<file path="src/rtl/i2s_dac_tx.sv">
// i2s_dac_tx: mono I2S transmitter for the board codec DAC.
//
// Takes 16-bit two's-complement samples from the wave generator over a
// valid/ready handshake and serializes each sample MSB-first into both the
// left and right slot of an I2S frame. BCLK and LRCLK are generated here;
// the codec runs as clock slave. Serial outputs change only when BCLK falls,
// so the codec can sample them on the rising edge.
//
// Ports:
//   clk          system clock
//   rst_n        asynchronous active-low reset
//   sample_in    two's-complement sample
//   sample_valid sample_in is valid
//   sample_ready sample storage can take a sample
//   i2s_bclk     bit clock, period 2*BCLK_DIV clk
//   i2s_lrclk    word select, 0 = left, 1 = right
//   i2s_dacdat   serial data
//   frame_start  one-clk pulse when a sample is loaded into the shifter
//   underrun     one-clk pulse when a frame starts with no new sample
//   fifo_level   entry count (only with I2S_DAC_TX_FIFO_EN)
//
// Build option: define I2S_DAC_TX_FIFO_EN to replace the single holding
// register with a 4-entry FIFO and expose fifo_level.

module i2s_dac_tx #(
    parameter int BCLK_DIV  = 8,
    parameter int SLOT_BITS = 32,
    parameter int DATA_W    = 16
) (
    input  logic              clk,
    input  logic              rst_n,
    input  logic [DATA_W-1:0] sample_in,
    input  logic              sample_valid,
    output logic              sample_ready,
    output logic              i2s_bclk,
    output logic              i2s_lrclk,
    output logic              i2s_dacdat,
    output logic              frame_start,
    output logic              underrun
`ifdef I2S_DAC_TX_FIFO_EN
    ,
    output logic [2:0]        fifo_level
`endif
);

    localparam int FRAME  = 2 * SLOT_BITS;
    localparam int BW     = $clog2(FRAME);
    localparam int CNT_W  = (BCLK_DIV > 1) ? $clog2(BCLK_DIV) : 1;

    localparam logic [CNT_W-1:0] DIV_LAST = CNT_W'(BCLK_DIV - 1);
    localparam logic [BW-1:0]    BIT_LAST = BW'(FRAME - 1);
    localparam logic [BW-1:0]    SLOT_V   = BW'(SLOT_BITS);
    localparam logic [BW-1:0]    DATA_V   = BW'(DATA_W);

    logic [CNT_W-1:0]  div_cnt;
    logic              div_wrap;
    logic              fall_evt;
    logic              frame_evt;
    logic [BW-1:0]     bit_cnt;
    logic [BW-1:0]     bit_nxt;
    logic [BW-1:0]     pos;
    logic [DATA_W-1:0] shifter;
    logic [DATA_W-1:0] last_sample;
    logic [DATA_W-1:0] shifted;
    logic              data_bit;
    logic              accept;

    // Sample storage interface: load_ok says a fresh sample is available
    // at frame start, load_data is that sample.
    logic              load_ok;
    logic [DATA_W-1:0] load_data;

    assign div_wrap = (div_cnt == DIV_LAST);
    assign fall_evt = div_wrap & i2s_bclk;
    assign accept   = sample_valid & sample_ready;

    // Bit position that becomes current at this fall event, and the data
    // bit to launch for it. Position 0 of each slot is the I2S one-bit delay.
    always_comb begin
        bit_nxt   = (bit_cnt == BIT_LAST) ? '0 : bit_cnt + 1'b1;
        pos       = (bit_nxt >= SLOT_V) ? bit_nxt - SLOT_V : bit_nxt;
        frame_evt = fall_evt && (bit_nxt == '0);
        shifted   = shifter >> (DATA_V - pos);
        data_bit  = ((pos != '0) && (pos <= DATA_V)) ? shifted[0] : 1'b0;
    end

`ifdef I2S_DAC_TX_FIFO_EN
    logic [DATA_W-1:0] fifo_mem [4];
    logic [1:0]        wr_ptr;
    logic [1:0]        rd_ptr;
    logic [2:0]        count;
    logic              push;
    logic              pop;

    assign push         = accept;
    assign pop          = frame_evt & load_ok;
    assign load_ok      = (count != 3'd0);
    assign load_data    = fifo_mem[rd_ptr];
    assign sample_ready = (count != 3'd4);
    assign fifo_level   = count;

    always_ff @(posedge clk) begin
        if (push) begin
            fifo_mem[wr_ptr] <= sample_in;
        end
    end

    always_ff @(posedge clk or negedge rst_n) begin
        if (!rst_n) begin
            wr_ptr <= '0;
            rd_ptr <= '0;
            count  <= '0;
        end else begin
            if (push) begin
                wr_ptr <= wr_ptr + 1'b1;
            end
            if (pop) begin
                rd_ptr <= rd_ptr + 1'b1;
            end
            // Push and pop together leave the count unchanged.
            case ({push, pop})
                2'b10:   count <= count + 1'b1;
                2'b01:   count <= count - 1'b1;
                default: count <= count;
            endcase
        end
    end
`else
    logic [DATA_W-1:0] holding;
    logic              full;

    assign load_ok      = full;
    assign load_data    = holding;
    assign sample_ready = ~full;

    // An accept can only happen while empty, so it never collides with a
    // frame-start load; an accept in a frame-start cycle with the register
    // empty fills it for the following frame.
    always_ff @(posedge clk or negedge rst_n) begin
        if (!rst_n) begin
            holding <= '0;
            full    <= 1'b0;
        end else begin
            if (frame_evt && full) begin
                full <= 1'b0;
            end
            if (accept) begin
                holding <= sample_in;
                full    <= 1'b1;
            end
        end
    end
`endif

    // Clock generation, slot sequencing and serializer
    always_ff @(posedge clk or negedge rst_n) begin
        if (!rst_n) begin
            div_cnt     <= '0;
            i2s_bclk    <= 1'b0;
            bit_cnt     <= BIT_LAST;
            i2s_lrclk   <= 1'b0;
            i2s_dacdat  <= 1'b0;
            shifter     <= '0;
            last_sample <= '0;
            frame_start <= 1'b0;
            underrun    <= 1'b0;
        end else begin
            div_cnt <= div_wrap ? '0 : div_cnt + 1'b1;
            if (div_wrap) begin
                i2s_bclk <= ~i2s_bclk;
            end

            frame_start <= frame_evt;
            underrun    <= frame_evt & ~load_ok;

            if (fall_evt) begin
                bit_cnt    <= bit_nxt;
                i2s_lrclk  <= (bit_nxt >= SLOT_V);
                i2s_dacdat <= data_bit;
            end

            // With no fresh sample the previous one is repeated so the DAC
            // holds its level instead of dropping to zero.
            if (frame_evt) begin
                if (load_ok) begin
                    shifter     <= load_data;
                    last_sample <= load_data;
                end else begin
                    shifter <= last_sample;
                end
            end
        end
    end

endmodule

</file>
<file path="config.mk">
export PLATFORM = ihp-sg13g2
export DESIGN_NAME = i2s_dac_tx
export DESIGN_NICKNAME = d
export VERILOG_FILES = /design/src/rtl/i2s_dac_tx.sv
export SDC_FILE = /design/constraint.sdc
export NUM_CORES = 1
export LEC_CHECK = 0
export BUFFER_PORTS_ARGS = -buffer_cell sg13g2_buf_2
export CAP_MARGIN = 20
export CORE_MARGIN = 22
export CORE_UTILIZATION = 35
export CTS_BUF_LIST = sg13g2_buf_4 sg13g2_buf_8 sg13g2_buf_16
export DETAILED_ROUTE_END_ITERATION = 10
export MAX_ROUTING_LAYER = Metal4
export PLACE_DENSITY = 0.51
export SYNTH_ARGS = -nofsm -noshare
export SYNTH_HDL_FRONTEND = slang
export SYNTH_SLANG_ARGS = --single-unit
</file>
<file path="constraint.sdc">
create_clock -name clk -period 1.45 [get_ports clk]
set_input_delay 0.29 -clock clk [delete_from_list [all_inputs] [get_ports clk]]
set_output_delay 0.29 -clock clk [all_outputs]
set_load 0.02 [all_outputs]
</file>
==> results of run 1 <==
[worst reg2reg max path: stages (launching register included)]
cell and delay (ns):
dfrbpq_1 0.23, or4_1 0.26, nor4_2 0.18, nand2_2 0.11
buf_1 0.19, mux2_1 0.18
[path summary, 6_finish.rpt]
| check | endpoint | from | slack [ns] | cells past startpoint |
|---|---|---|---|---|
| setup / recovery | last_sample[13] | bit_cnt[1] | 0.19 | 5 |
| max in group asynchronous | i2s_bclk | rst_n | 0.79 | 3 |
| setup reg to reg | last_sample[13] | bit_cnt[1] | 0.19 | 5 |
| hold / removal | full | sample_valid | 0.24 | 3 |
| min in group asynchronous | last_sample[3] | rst_n | 0.32 | 1 |
| hold reg to reg | i2s_lrclk | i2s_lrclk | 0.29 | 2 |
[cells by family (layout without fill, tap and decap cells)]
group                     count (synthesis)  after routing  share of synthesized area (%)
DFF                                      47             47                          63.90
AOI/OAI and AO/OA                         5              5                          1.259
buffers and inverters                     9             53                          3.625
and+or+nand+nor                          29             29                          7.855
xor gates and xnor gates                  9              9                          3.625
muxes                                    37             37                          19.74
[routing by layer]
| metal | global-route usage [%] | routed length [um] | vias up | share of wire (%) |
|---|---|---|---|---|
| Metal5 | - | 0 | - | 0 |
| Metal4 | 0 | 3 | 0 | 0.057 |
| Metal3 | 5.888 | 2374 | 2 | 45 |
| Metal2 | 8.962 | 2846 | 502 | 54 |
| Metal1 | - | - | 613 | - |
[registers in the layout, summed over array words and instances, names as in the netlist]
name         flops
underrun         1
last_sample     16
bit_cnt          6
i2s_dacdat       1
holding         16
i2s_bclk         1
i2s_lrclk        1
div_cnt          3
full             1
frame_start      1
[layout by cell type, fill, tap and decap left out]
cell type | synthesis | layout
dfrbpq_1 | 47 | 47
mux2_1 | 35 | 35
buf_2 | 0 | 28
buf_1 | 3 | 11
buf_4 | 0 | 10
nand2_1 | 5 | 5
xnor2_1 | 5 | 5
inv_1 | 3 | 4
xor2_1 | 4 | 4
o21ai_1 | 4 | 4
nor2_1 | 4 | 4
and2_1 | 3 | 3
nor4_1 | 3 | 3
nor3_1 | 3 | 3
nand2b_1 | 2 | 2
nor2b_1 | 2 | 2
mux4_1 | 2 | 2
nand4_1 | 1 | 1
or4_1 | 1 | 1
nor4_2 | 1 | 1
nand2_2 | 1 | 1
a21oi_1 | 1 | 1
nand3_1 | 1 | 1
and4_1 | 1 | 1
or3_1 | 1 | 1
[metrics by stage]
step	power, mW	instance area [um2]	utilization, %	hold slack, ns
after floorplan	1.972	3603	-	0.2694
after global placement	2.033	3837	38.55	0.2745
after detailed placement	2.039	3837	38.55	0.2809
after CTS	2.539	3974	39.92	0.2278
after global routing	2.601	3974	39.92	0.2243
final	2.512	3974	39.92	0.2400
[report_power, final]
part           internal, mW  total, mW  switching [mW]
Clock                 0.230      0.497           0.267
Sequential             1.85       1.89          0.0403
Combinational        0.0810      0.120          0.0394
[final cells by class]
class	count	share of cell area [%]
Sequential cell	47	57.95
Multi-Input combinational cell	80	29.45
Timing Repair Buffer	40	8.767
Clock buffer	9	3.288
Inverter	3	0.4110
Clock inverter	1	0.1370
==> impl_metrics.json, run 1 <==
{
  "outcome": "complete, no violations",
  "n_tap_cell": 0,
  "cts_hold_buf": 0,
  "grt_pass1_wl_um": 8208,
  "synth_area_leader_cell": "dfrbpq_1",
  "drt-vias-per-instance": 6.206,
  "crit_fanout": 7,
  "synth-main-ff-cell": "dfrbpq_1",
  "cts_setup_buffers": 0,
  "post_drt_wl_per_cell_um": 29.02,
  "ys_seq_area_share_pct": 63.90,
  "synth.top_cells.by_count": "dfrbpq_1 (47), mux2_1 (35), nand2_1 (5), xnor2_1 (5)",
  "period_minus_slack_ns": 1.258,
  "start_util_pct": 36.20,
  "max_stage_delay_ns": 0.26,
  "finalHoldViolCount": 0,
  "fin_crit_sh_pct": 86.73,
  "ios": 25,
  "cts.sinks": 47,
  "postSynthAreaPerCell_um2": 26.50,
  "drt_iter0_drc": 32,
  "cts_resized": 0,
  "cts_inserted_buffers": 9,
  "synth.ff_latch_count": 47,
  "skew_ns": 0.005366,
  "required_ns": 1.56,
  "syn_inst": 136,
  "multiInputGateArea_um2": 1170,
  "regArea_um2": 2302,
  "die_h_um": 145.5,
  "critPathArrivalTime_ns": 1.37,
  "cts_root_buffer": "buf_4",
  "p_leak_nw": 397.2,
  "antenna_left": 0,
  "grt_usage_pct": 5.042,
  "drt-total-wl_um": 5224,
  "synth_cell_types": 25,
  "layout_setup_ws_ns": 0.1925,
  "gp_congestion": 0.5881,
  "syn_nets": 155,
  "path_cells": "or4_1 -> nor4_2 -> nand2_2 -> buf_1 -> mux2_1",
  "rsz0062_at_grt": "false",
  "die_x_um": 145.5,
  "path_delay_family": "simple AND/OR/NAND/NOR gates",
  "dieArea_um2": 21160,
  "setup_viol": 0,
  "slowest_stage": "or4_1",
  "path_class": "reg2reg",
  "grt-ovfl-total": 0,
  "firstDrtPassIters": 4,
  "cap_violations": 0,
  "diodes": 0,
  "clk_latency_ns": 0.23,
  "yosys-top-cells-area": "dfrbpq_1 (64%), mux2_1 (18%), mux4_1 (2.1%)",
  "antenna_found_initial": 0,
  "max_freq_mhz": 795.2,
  "synth.most_common_cell": "dfrbpq_1",
  "drv_fanout": 0,
  "clkTransAtPathRegs_ns": 0.05,
  "areaGrowthSynthToFinish_pct": 10.27,
  "critPathBufInv": 1,
  "synth.top_cell.area_share_pct": 63.90,
  "fin_nets": 200,
  "stdcell_count": 180,
  "via_count": 1117,
  "place_hpwl_um": 4057,
  "setup_tns_ns": 0,
  "hold_class": "in2reg",
  "tightest_slew_ns": 0.2309,
  "remaining_drc_errors": 0,
  "fp.coreArea_um2": 9954,
  "dp.cells": 170,
  "clk_path_buf_depth": 2,
  "end_kind": "register",
  "yosysWarnings": 1,
  "drive_gt1_share_pct": 22.22,
  "report.final.slew_viol_count": 0,
  "num_rows": 26,
  "power_density_nw_per_um2": 632.1,
  "synthesis.area_um2": 3603,
  "io_buffers": 24,
  "htreeDepth": 3,
  "cts_tree": "built",
  "nFillCells": 591,
  "startpoint_type": "register",
  "max_slew_margin_pct": 90.79,
  "pre_cts_slack_ns": 0.2054,
  "grt_max_degree": 9,
  "grt_pass1_vias": 1210,
  "vdd_drop_max_uv": 3284
}
(Power assumes the default switching activity.)
==> run 2, diff against run 1 <==
--- a/config.mk
+++ b/config.mk
@@ -7,12 +7,14 @@
 export LEC_CHECK = 0
 export BUFFER_PORTS_ARGS = -buffer_cell sg13g2_buf_2
 export CAP_MARGIN = 20
+export CELL_PAD_IN_SITES_DETAIL_PLACEMENT = 0
+export CELL_PAD_IN_SITES_GLOBAL_PLACEMENT = 1
 export CORE_MARGIN = 22
 export CORE_UTILIZATION = 35
 export CTS_BUF_LIST = sg13g2_buf_4 sg13g2_buf_8 sg13g2_buf_16
 export DETAILED_ROUTE_END_ITERATION = 10
 export MAX_ROUTING_LAYER = Metal4
-export PLACE_DENSITY = 0.51
+export PLACE_DENSITY = 0.58
 export SYNTH_ARGS = -nofsm -noshare
 export SYNTH_HDL_FRONTEND = slang
 export SYNTH_SLANG_ARGS = --single-unit
==> run 2 against run 1 <==
Net effect:
- cell count grew 2.2%
- non-clock buffer count grew 4
- utilization up 0.26 points
- routed wire length increased by 0.57%
- first-iteration DRC count up 41%
- sequential power barely moved
- power rose by 0.21%
- sequential share of layout area is 0.37 points lower
==> impl_metrics.json, run 2 (synthesis gave the netlist of run 1 again) <==
{
  "outcome": "complete, no violations",
  "startpoint_type": "register",
  "die_h_um": 145.5,
  "fp.coreArea_um2": 9954,
  "areaGrowthSynthToFinish_pct": 10.98,
  "clk_path_buf_depth": 2,
  "drt_iter0_drc": 45,
  "die_x_um": 145.5,
  "report.final.slew_viol_count": 0,
  "post_drt_wl_per_cell_um": 28.55,
  "cts_setup_buffers": 0,
  "firstDrtPassIters": 4,
  "grt_usage_pct": 5.134,
  "max_stage_delay_ns": 0.26,
  "reg2reg_to": "last_sample[1]",
  "wl_metal4_um": 42,
  "route.metal3.wl_um": 2270,
  "clk_latency_ns": 0.23,
  "slowest_stage": "or4_1",
  "cts_tree": "built",
  "num_rows": 26,
  "path_depth": 5,
  "power_density_nw_per_um2": 629.4,
  "hold_end": "full",
  "required_ns": 1.56,
  "cts.sinks": 47,
  "place_area_um2": 3863,
  "cts_inserted_buffers": 9,
  "start_util_pct": 36.20,
  "final_common_cell": "dfrbpq_1",
  "path_cells": "or4_1 -> nor4_2 -> nand2_2 -> buf_1 -> mux2_1",
  "cts_root_buffer": "buf_4",
  "setup_viol": 0,
  "clkTransAtPathRegs_ns": 0.05,
  "grt-ovfl-total": 0,
  "rsz0062_at_grt": "false",
  "n_tap_cell": 0,
  "fin_crit_sh_pct": 90.38,
  "cap_violations": 0,
  "antenna_found_initial": 0,
  "path_class": "reg2reg",
  "place_hpwl_um": 4089,
  "grt_pass1_vias": 1282,
  "drive_gt1_share_pct": 20.65,
  "critPathArrivalTime_ns": 1.42,
  "r2r_cells": 5,
  "hold_ws_ns": 0.2345,
  "antenna_left": 0,
  "min-delay-start": "sample_valid",
  "dp.cells": 174,
  "crit_fanout": 6,
  "cts_hold_buf": 0,
  "tightest_slew_ns": 0.3611,
  "fin_nets": 204,
  "finalInstanceArea_um2": 3999,
  "gp_congestion": 0.5966,
  "drt-total-wl_um": 5254,
  "wl_metal2_um": 2941,
  "drv_fanout": 0,
  "min_delay_path_depth": 3,
  "hold_class": "in2reg",
  "maxUsedRoutingLayer": "Metal4",
  "remaining_drc_errors": 0,
  "dieArea_um2": 21160,
  "max_freq_mhz": 763.1,
  "finalHoldViolCount": 0,
  "diodes": 0,
  "cts_resized": 0,
  "htreeDepth": 3,
  "grt_pass1_wl_um": 8380,
  "drt-vias-per-instance": 6.065,
  "vdd_drop_max_uv": 2504,
  "final_cell_mix": "dfrbpq_1 (47), mux2_1 (35), buf_2 (26)",
  "grt_max_degree": 9,
  "period_minus_slack_ns": 1.310,
  "largestRegisters": "holding (16), last_sample (16), bit_cnt (6)",
  "skew_ns": 0.006917,
  "critPathBufInv": 1,
  "setup_tns_ns": 0,
  "p_leak_nw": 393.4,
  "r2r-start": "bit_cnt[0]",
  "stdcell_count": 184,
  "path_delay_family": "simple AND/OR/NAND/NOR gates",
  "io_buffers": 24,
  "end_kind": "register",
  "ios": 25,
  "via_count": 1116,
  "rrSetupSlack_ns": 0.14,
  "max_slew_margin_pct": 85.60
}
## run 2: stage by stage
step                setup WS [ns]  power [mW]  utilization (%)
floorplan                  0.2467       1.972                -
global placement           0.2209       2.034            38.81
detailed placement         0.1686       2.042            38.81
CTS                        0.1464       2.541            40.18
global route              0.05497       2.596            40.18
finish                     0.1395       2.517            40.18
## run 2: worst max path at each step
stage / start / endpoint / slack (ns)
floorplan: bit_cnt[0] / last_sample[1] / 0.25
global placement: sample_valid / holding[10] / 0.22
finish: bit_cnt[0] / last_sample[1] / 0.14
global route: bit_cnt[0] / last_sample[1] / 0.05
CTS: bit_cnt[0] / last_sample[1] / 0.15
detailed placement: bit_cnt[0] / last_sample[1] / 0.17
## run 2: worst register-to-register path: cells and delay by family (launching register included)
kind / cells / stage delay, ns
buffers and inverters: 1 / 0.16
flip-flops: 1 / 0.23
multiplexers: 1 / 0.16
AND/OR/NAND/NOR: 3 / 0.65
## run 2: where the power goes
part,internal [mW],switching [mW]
combinational,0.0813,0.0399
sequential,1.85,0.0421
clock,0.230,0.270
## run 2: final cells by class
class / instances / area, um2
multi-input combinational: 80 / 1170
fill: 610 / 5955
clock inverter: 1 / 5.443
clock buffer: 9 / 130.6
timing repair buffer: 44 / 373.8
inverter: 3 / 16.33
sequential: 47 / 2302
## run 2: layer usage
metal | global-route usage, % | vias up
Metal4 | 0 | 0
Metal5 | - | -
Metal1 | - | 616
Metal3 | 5.872 | 10
Metal2 | 9.289 | 490
==> run 3, diff against run 2 <==
--- a/config.mk
+++ b/config.mk
@@ -10,11 +10,11 @@
 export CELL_PAD_IN_SITES_DETAIL_PLACEMENT = 0
 export CELL_PAD_IN_SITES_GLOBAL_PLACEMENT = 1
 export CORE_MARGIN = 22
-export CORE_UTILIZATION = 35
+export CORE_UTILIZATION = 48
 export CTS_BUF_LIST = sg13g2_buf_4 sg13g2_buf_8 sg13g2_buf_16
 export DETAILED_ROUTE_END_ITERATION = 10
 export MAX_ROUTING_LAYER = Metal4
-export PLACE_DENSITY = 0.58
+export PLACE_DENSITY = 0.77
 export SYNTH_ARGS = -nofsm -noshare
 export SYNTH_HDL_FRONTEND = slang
 export SYNTH_SLANG_ARGS = --single-unit
==> run 3 against run 2 <==
Net effect:
- first-iteration DRC count is 40% lower
- largest cell class unchanged
- register-to-register slack worse by 0.04 ns
- largest power group unchanged
- clock skew about the same
==> impl_metrics.json, run 3 (synthesis gave the netlist of run 1 again) <==
{
  "outcome": "complete, no violations",
  "required_ns": 1.56,
  "place_hpwl_um": 3874,
  "crit_fanout": 8,
  "diodes": 0,
  "antenna_found_initial": 0,
  "clk_path_buf_depth": 2,
  "p_seq_share_pct": 75.7,
  "firstDrtPassIters": 4,
  "num_rows": 22,
  "final_cell_mix": "dfrbpq_1 (47), mux2_1 (35), buf_2 (26)",
  "clk_latency_ns": 0.23,
  "nFillCells": 382,
  "place_area_um2": 3865,
  "largestRegisters": "holding (16), last_sample (16), bit_cnt (6)",
  "max_stage_delay_ns": 0.26,
  "drt_iter0_drc": 27,
  "setup_tns_ns": 0,
  "start_util_pct": 50.15,
  "fin_crit_sh_pct": 93.01,
  "switchingPower_uw": 340.1,
  "grt_pass1_vias": 1258,
  "path_class": "reg2reg",
  "hold_ws_ns": 0.2416,
  "areaGrowthSynthToFinish_pct": 11.03,
  "p_leak_nw": 221.7,
  "end_kind": "register",
  "cts_hold_buf": 0,
  "finalInstanceArea_um2": 4001,
  "cts.sinks": 47,
  "hold_class": "in2reg",
  "power_density_nw_per_um2": 626.1,
  "io_buffers": 24,
  "skew_ns": 0.007299,
  "cts_resized": 0,
  "die_h_um": 130.6,
  "antenna_left": 0,
  "dieArea_um2": 17070,
  "cts_root_buffer": "buf_4",
  "ios": 25,
  "cts_setup_buffers": 0,
  "remaining_drc_errors": 0,
  "pwr-share-clk_pct": 19.6,
  "fp.coreArea_um2": 7185,
  "cts_tree": "built",
  "startpoint_type": "register",
  "pre_cts_slack_ns": 0.1201,
  "period_minus_slack_ns": 1.349,
  "vdd_drop_max_uv": 4155,
  "max_freq_mhz": 741.5,
  "drt-vias-per-instance": 5.951,
  "path_delay_family": "simple AND/OR/NAND/NOR gates",
  "grt_max_degree": 9,
  "drt-total-wl_um": 4943,
  "fin_nets": 203,
  "htreeDepth": 3,
  "p_int_mw": 2.164,
  "power_frac_comb_pct": 4.8,
  "n_tap_cell": 0,
  "final_common_cell": "dfrbpq_1",
  "grt_usage_pct": 6.190,
  "finalHoldViolCount": 0,
  "setup_viol": 0,
  "drive_gt1_share_pct": 20.77,
  "grt-ovfl-total": 0,
  "report.final.slew_viol_count": 0,
  "p_total_mw": 2.505,
  "max_slew_margin_pct": 85.54,
  "post_drt_wl_per_cell_um": 27.01,
  "slowest_stage": "or4_1",
  "clkTransAtPathRegs_ns": 0.05,
  "path_cells": "or4_1 -> nor4_2 -> nand2_2 -> buf_2 -> mux2_1",
  "drv_fanout": 0,
  "cts_inserted_buffers": 9,
  "gp_congestion": 0.6048,
  "layout_setup_ws_ns": 0.1013,
  "grt_pass1_wl_um": 8236,
  "rsz0062_at_grt": "false",
  "swShare_pct": 13.58,
  "cap_violations": 0,
  "die_x_um": 130.6,
  "tightest_slew_ns": 0.3625,
  "critPathBufInv": 1,
  "via_count": 1089,
  "critPathArrivalTime_ns": 1.45
}
-- run 3: final timing paths --
check | startpoint | to | slack (ns) | cells after the start
min | sample_valid | full | 0.24 | 3
max reg2reg | bit_cnt[1] | last_sample[12] | 0.10 | 5
min in group asynchronous | rst_n | last_sample[8] | 0.30 | 1
min reg2reg | i2s_lrclk | i2s_lrclk | 0.29 | 2
max in group asynchronous | rst_n | last_sample[10] | 0.71 | 3
max | bit_cnt[1] | last_sample[12] | 0.10 | 5
-- run 3: stage by stage --
stage,instances,utilization (%)
detailed placement,173,53.79
floorplan,136,-
global route,183,55.68
finish,183,55.68
CTS,183,55.68
global placement,173,53.79
-- run 3: layout make-up --
class                      instances  area, um2  share of cell area [%]
inverter                           3      16.33                  0.4082
timing repair buffer              43      375.6                   9.388
sequential                        47       2302                   57.55
multi-input combinational         80       1170                   29.25
clock inverter                     1      5.443                  0.1361
clock buffer                       9      130.6                   3.265
-- run 3: worst min-delay path, delay by kind of cell --
family,cells,cell delay [ns]
compound gates,1,0.03
simple gates,1,0.05
buf+inv,1,0.06
-- run 3: power groups by stage --
| stage | logic [mW] | registers (mW) | clock network (mW) |
|---|---|---|---|
| 2_1_floorplan | 0.0719 | 1.90 | 0 |
| 5_1_grt | 0.132 | 1.90 | 0.559 |
| 4_1_cts | 0.121 | 1.90 | 0.506 |
| 3_5_place_dp | 0.121 | 1.92 | 0 |
| 6_report | 0.119 | 1.90 | 0.490 |
| 3_3_place_gp | 0.116 | 1.91 | 0 |
-- run 3: metal layers --
layer / vias up / GRT usage [%] / wire length, um
Metal5: - / - / 0
Metal4: 0 / 0 / 102
Metal3: 13 / 6.966 / 2247
Metal2: 462 / 11.35 / 2594
Metal1: 614 / - / -
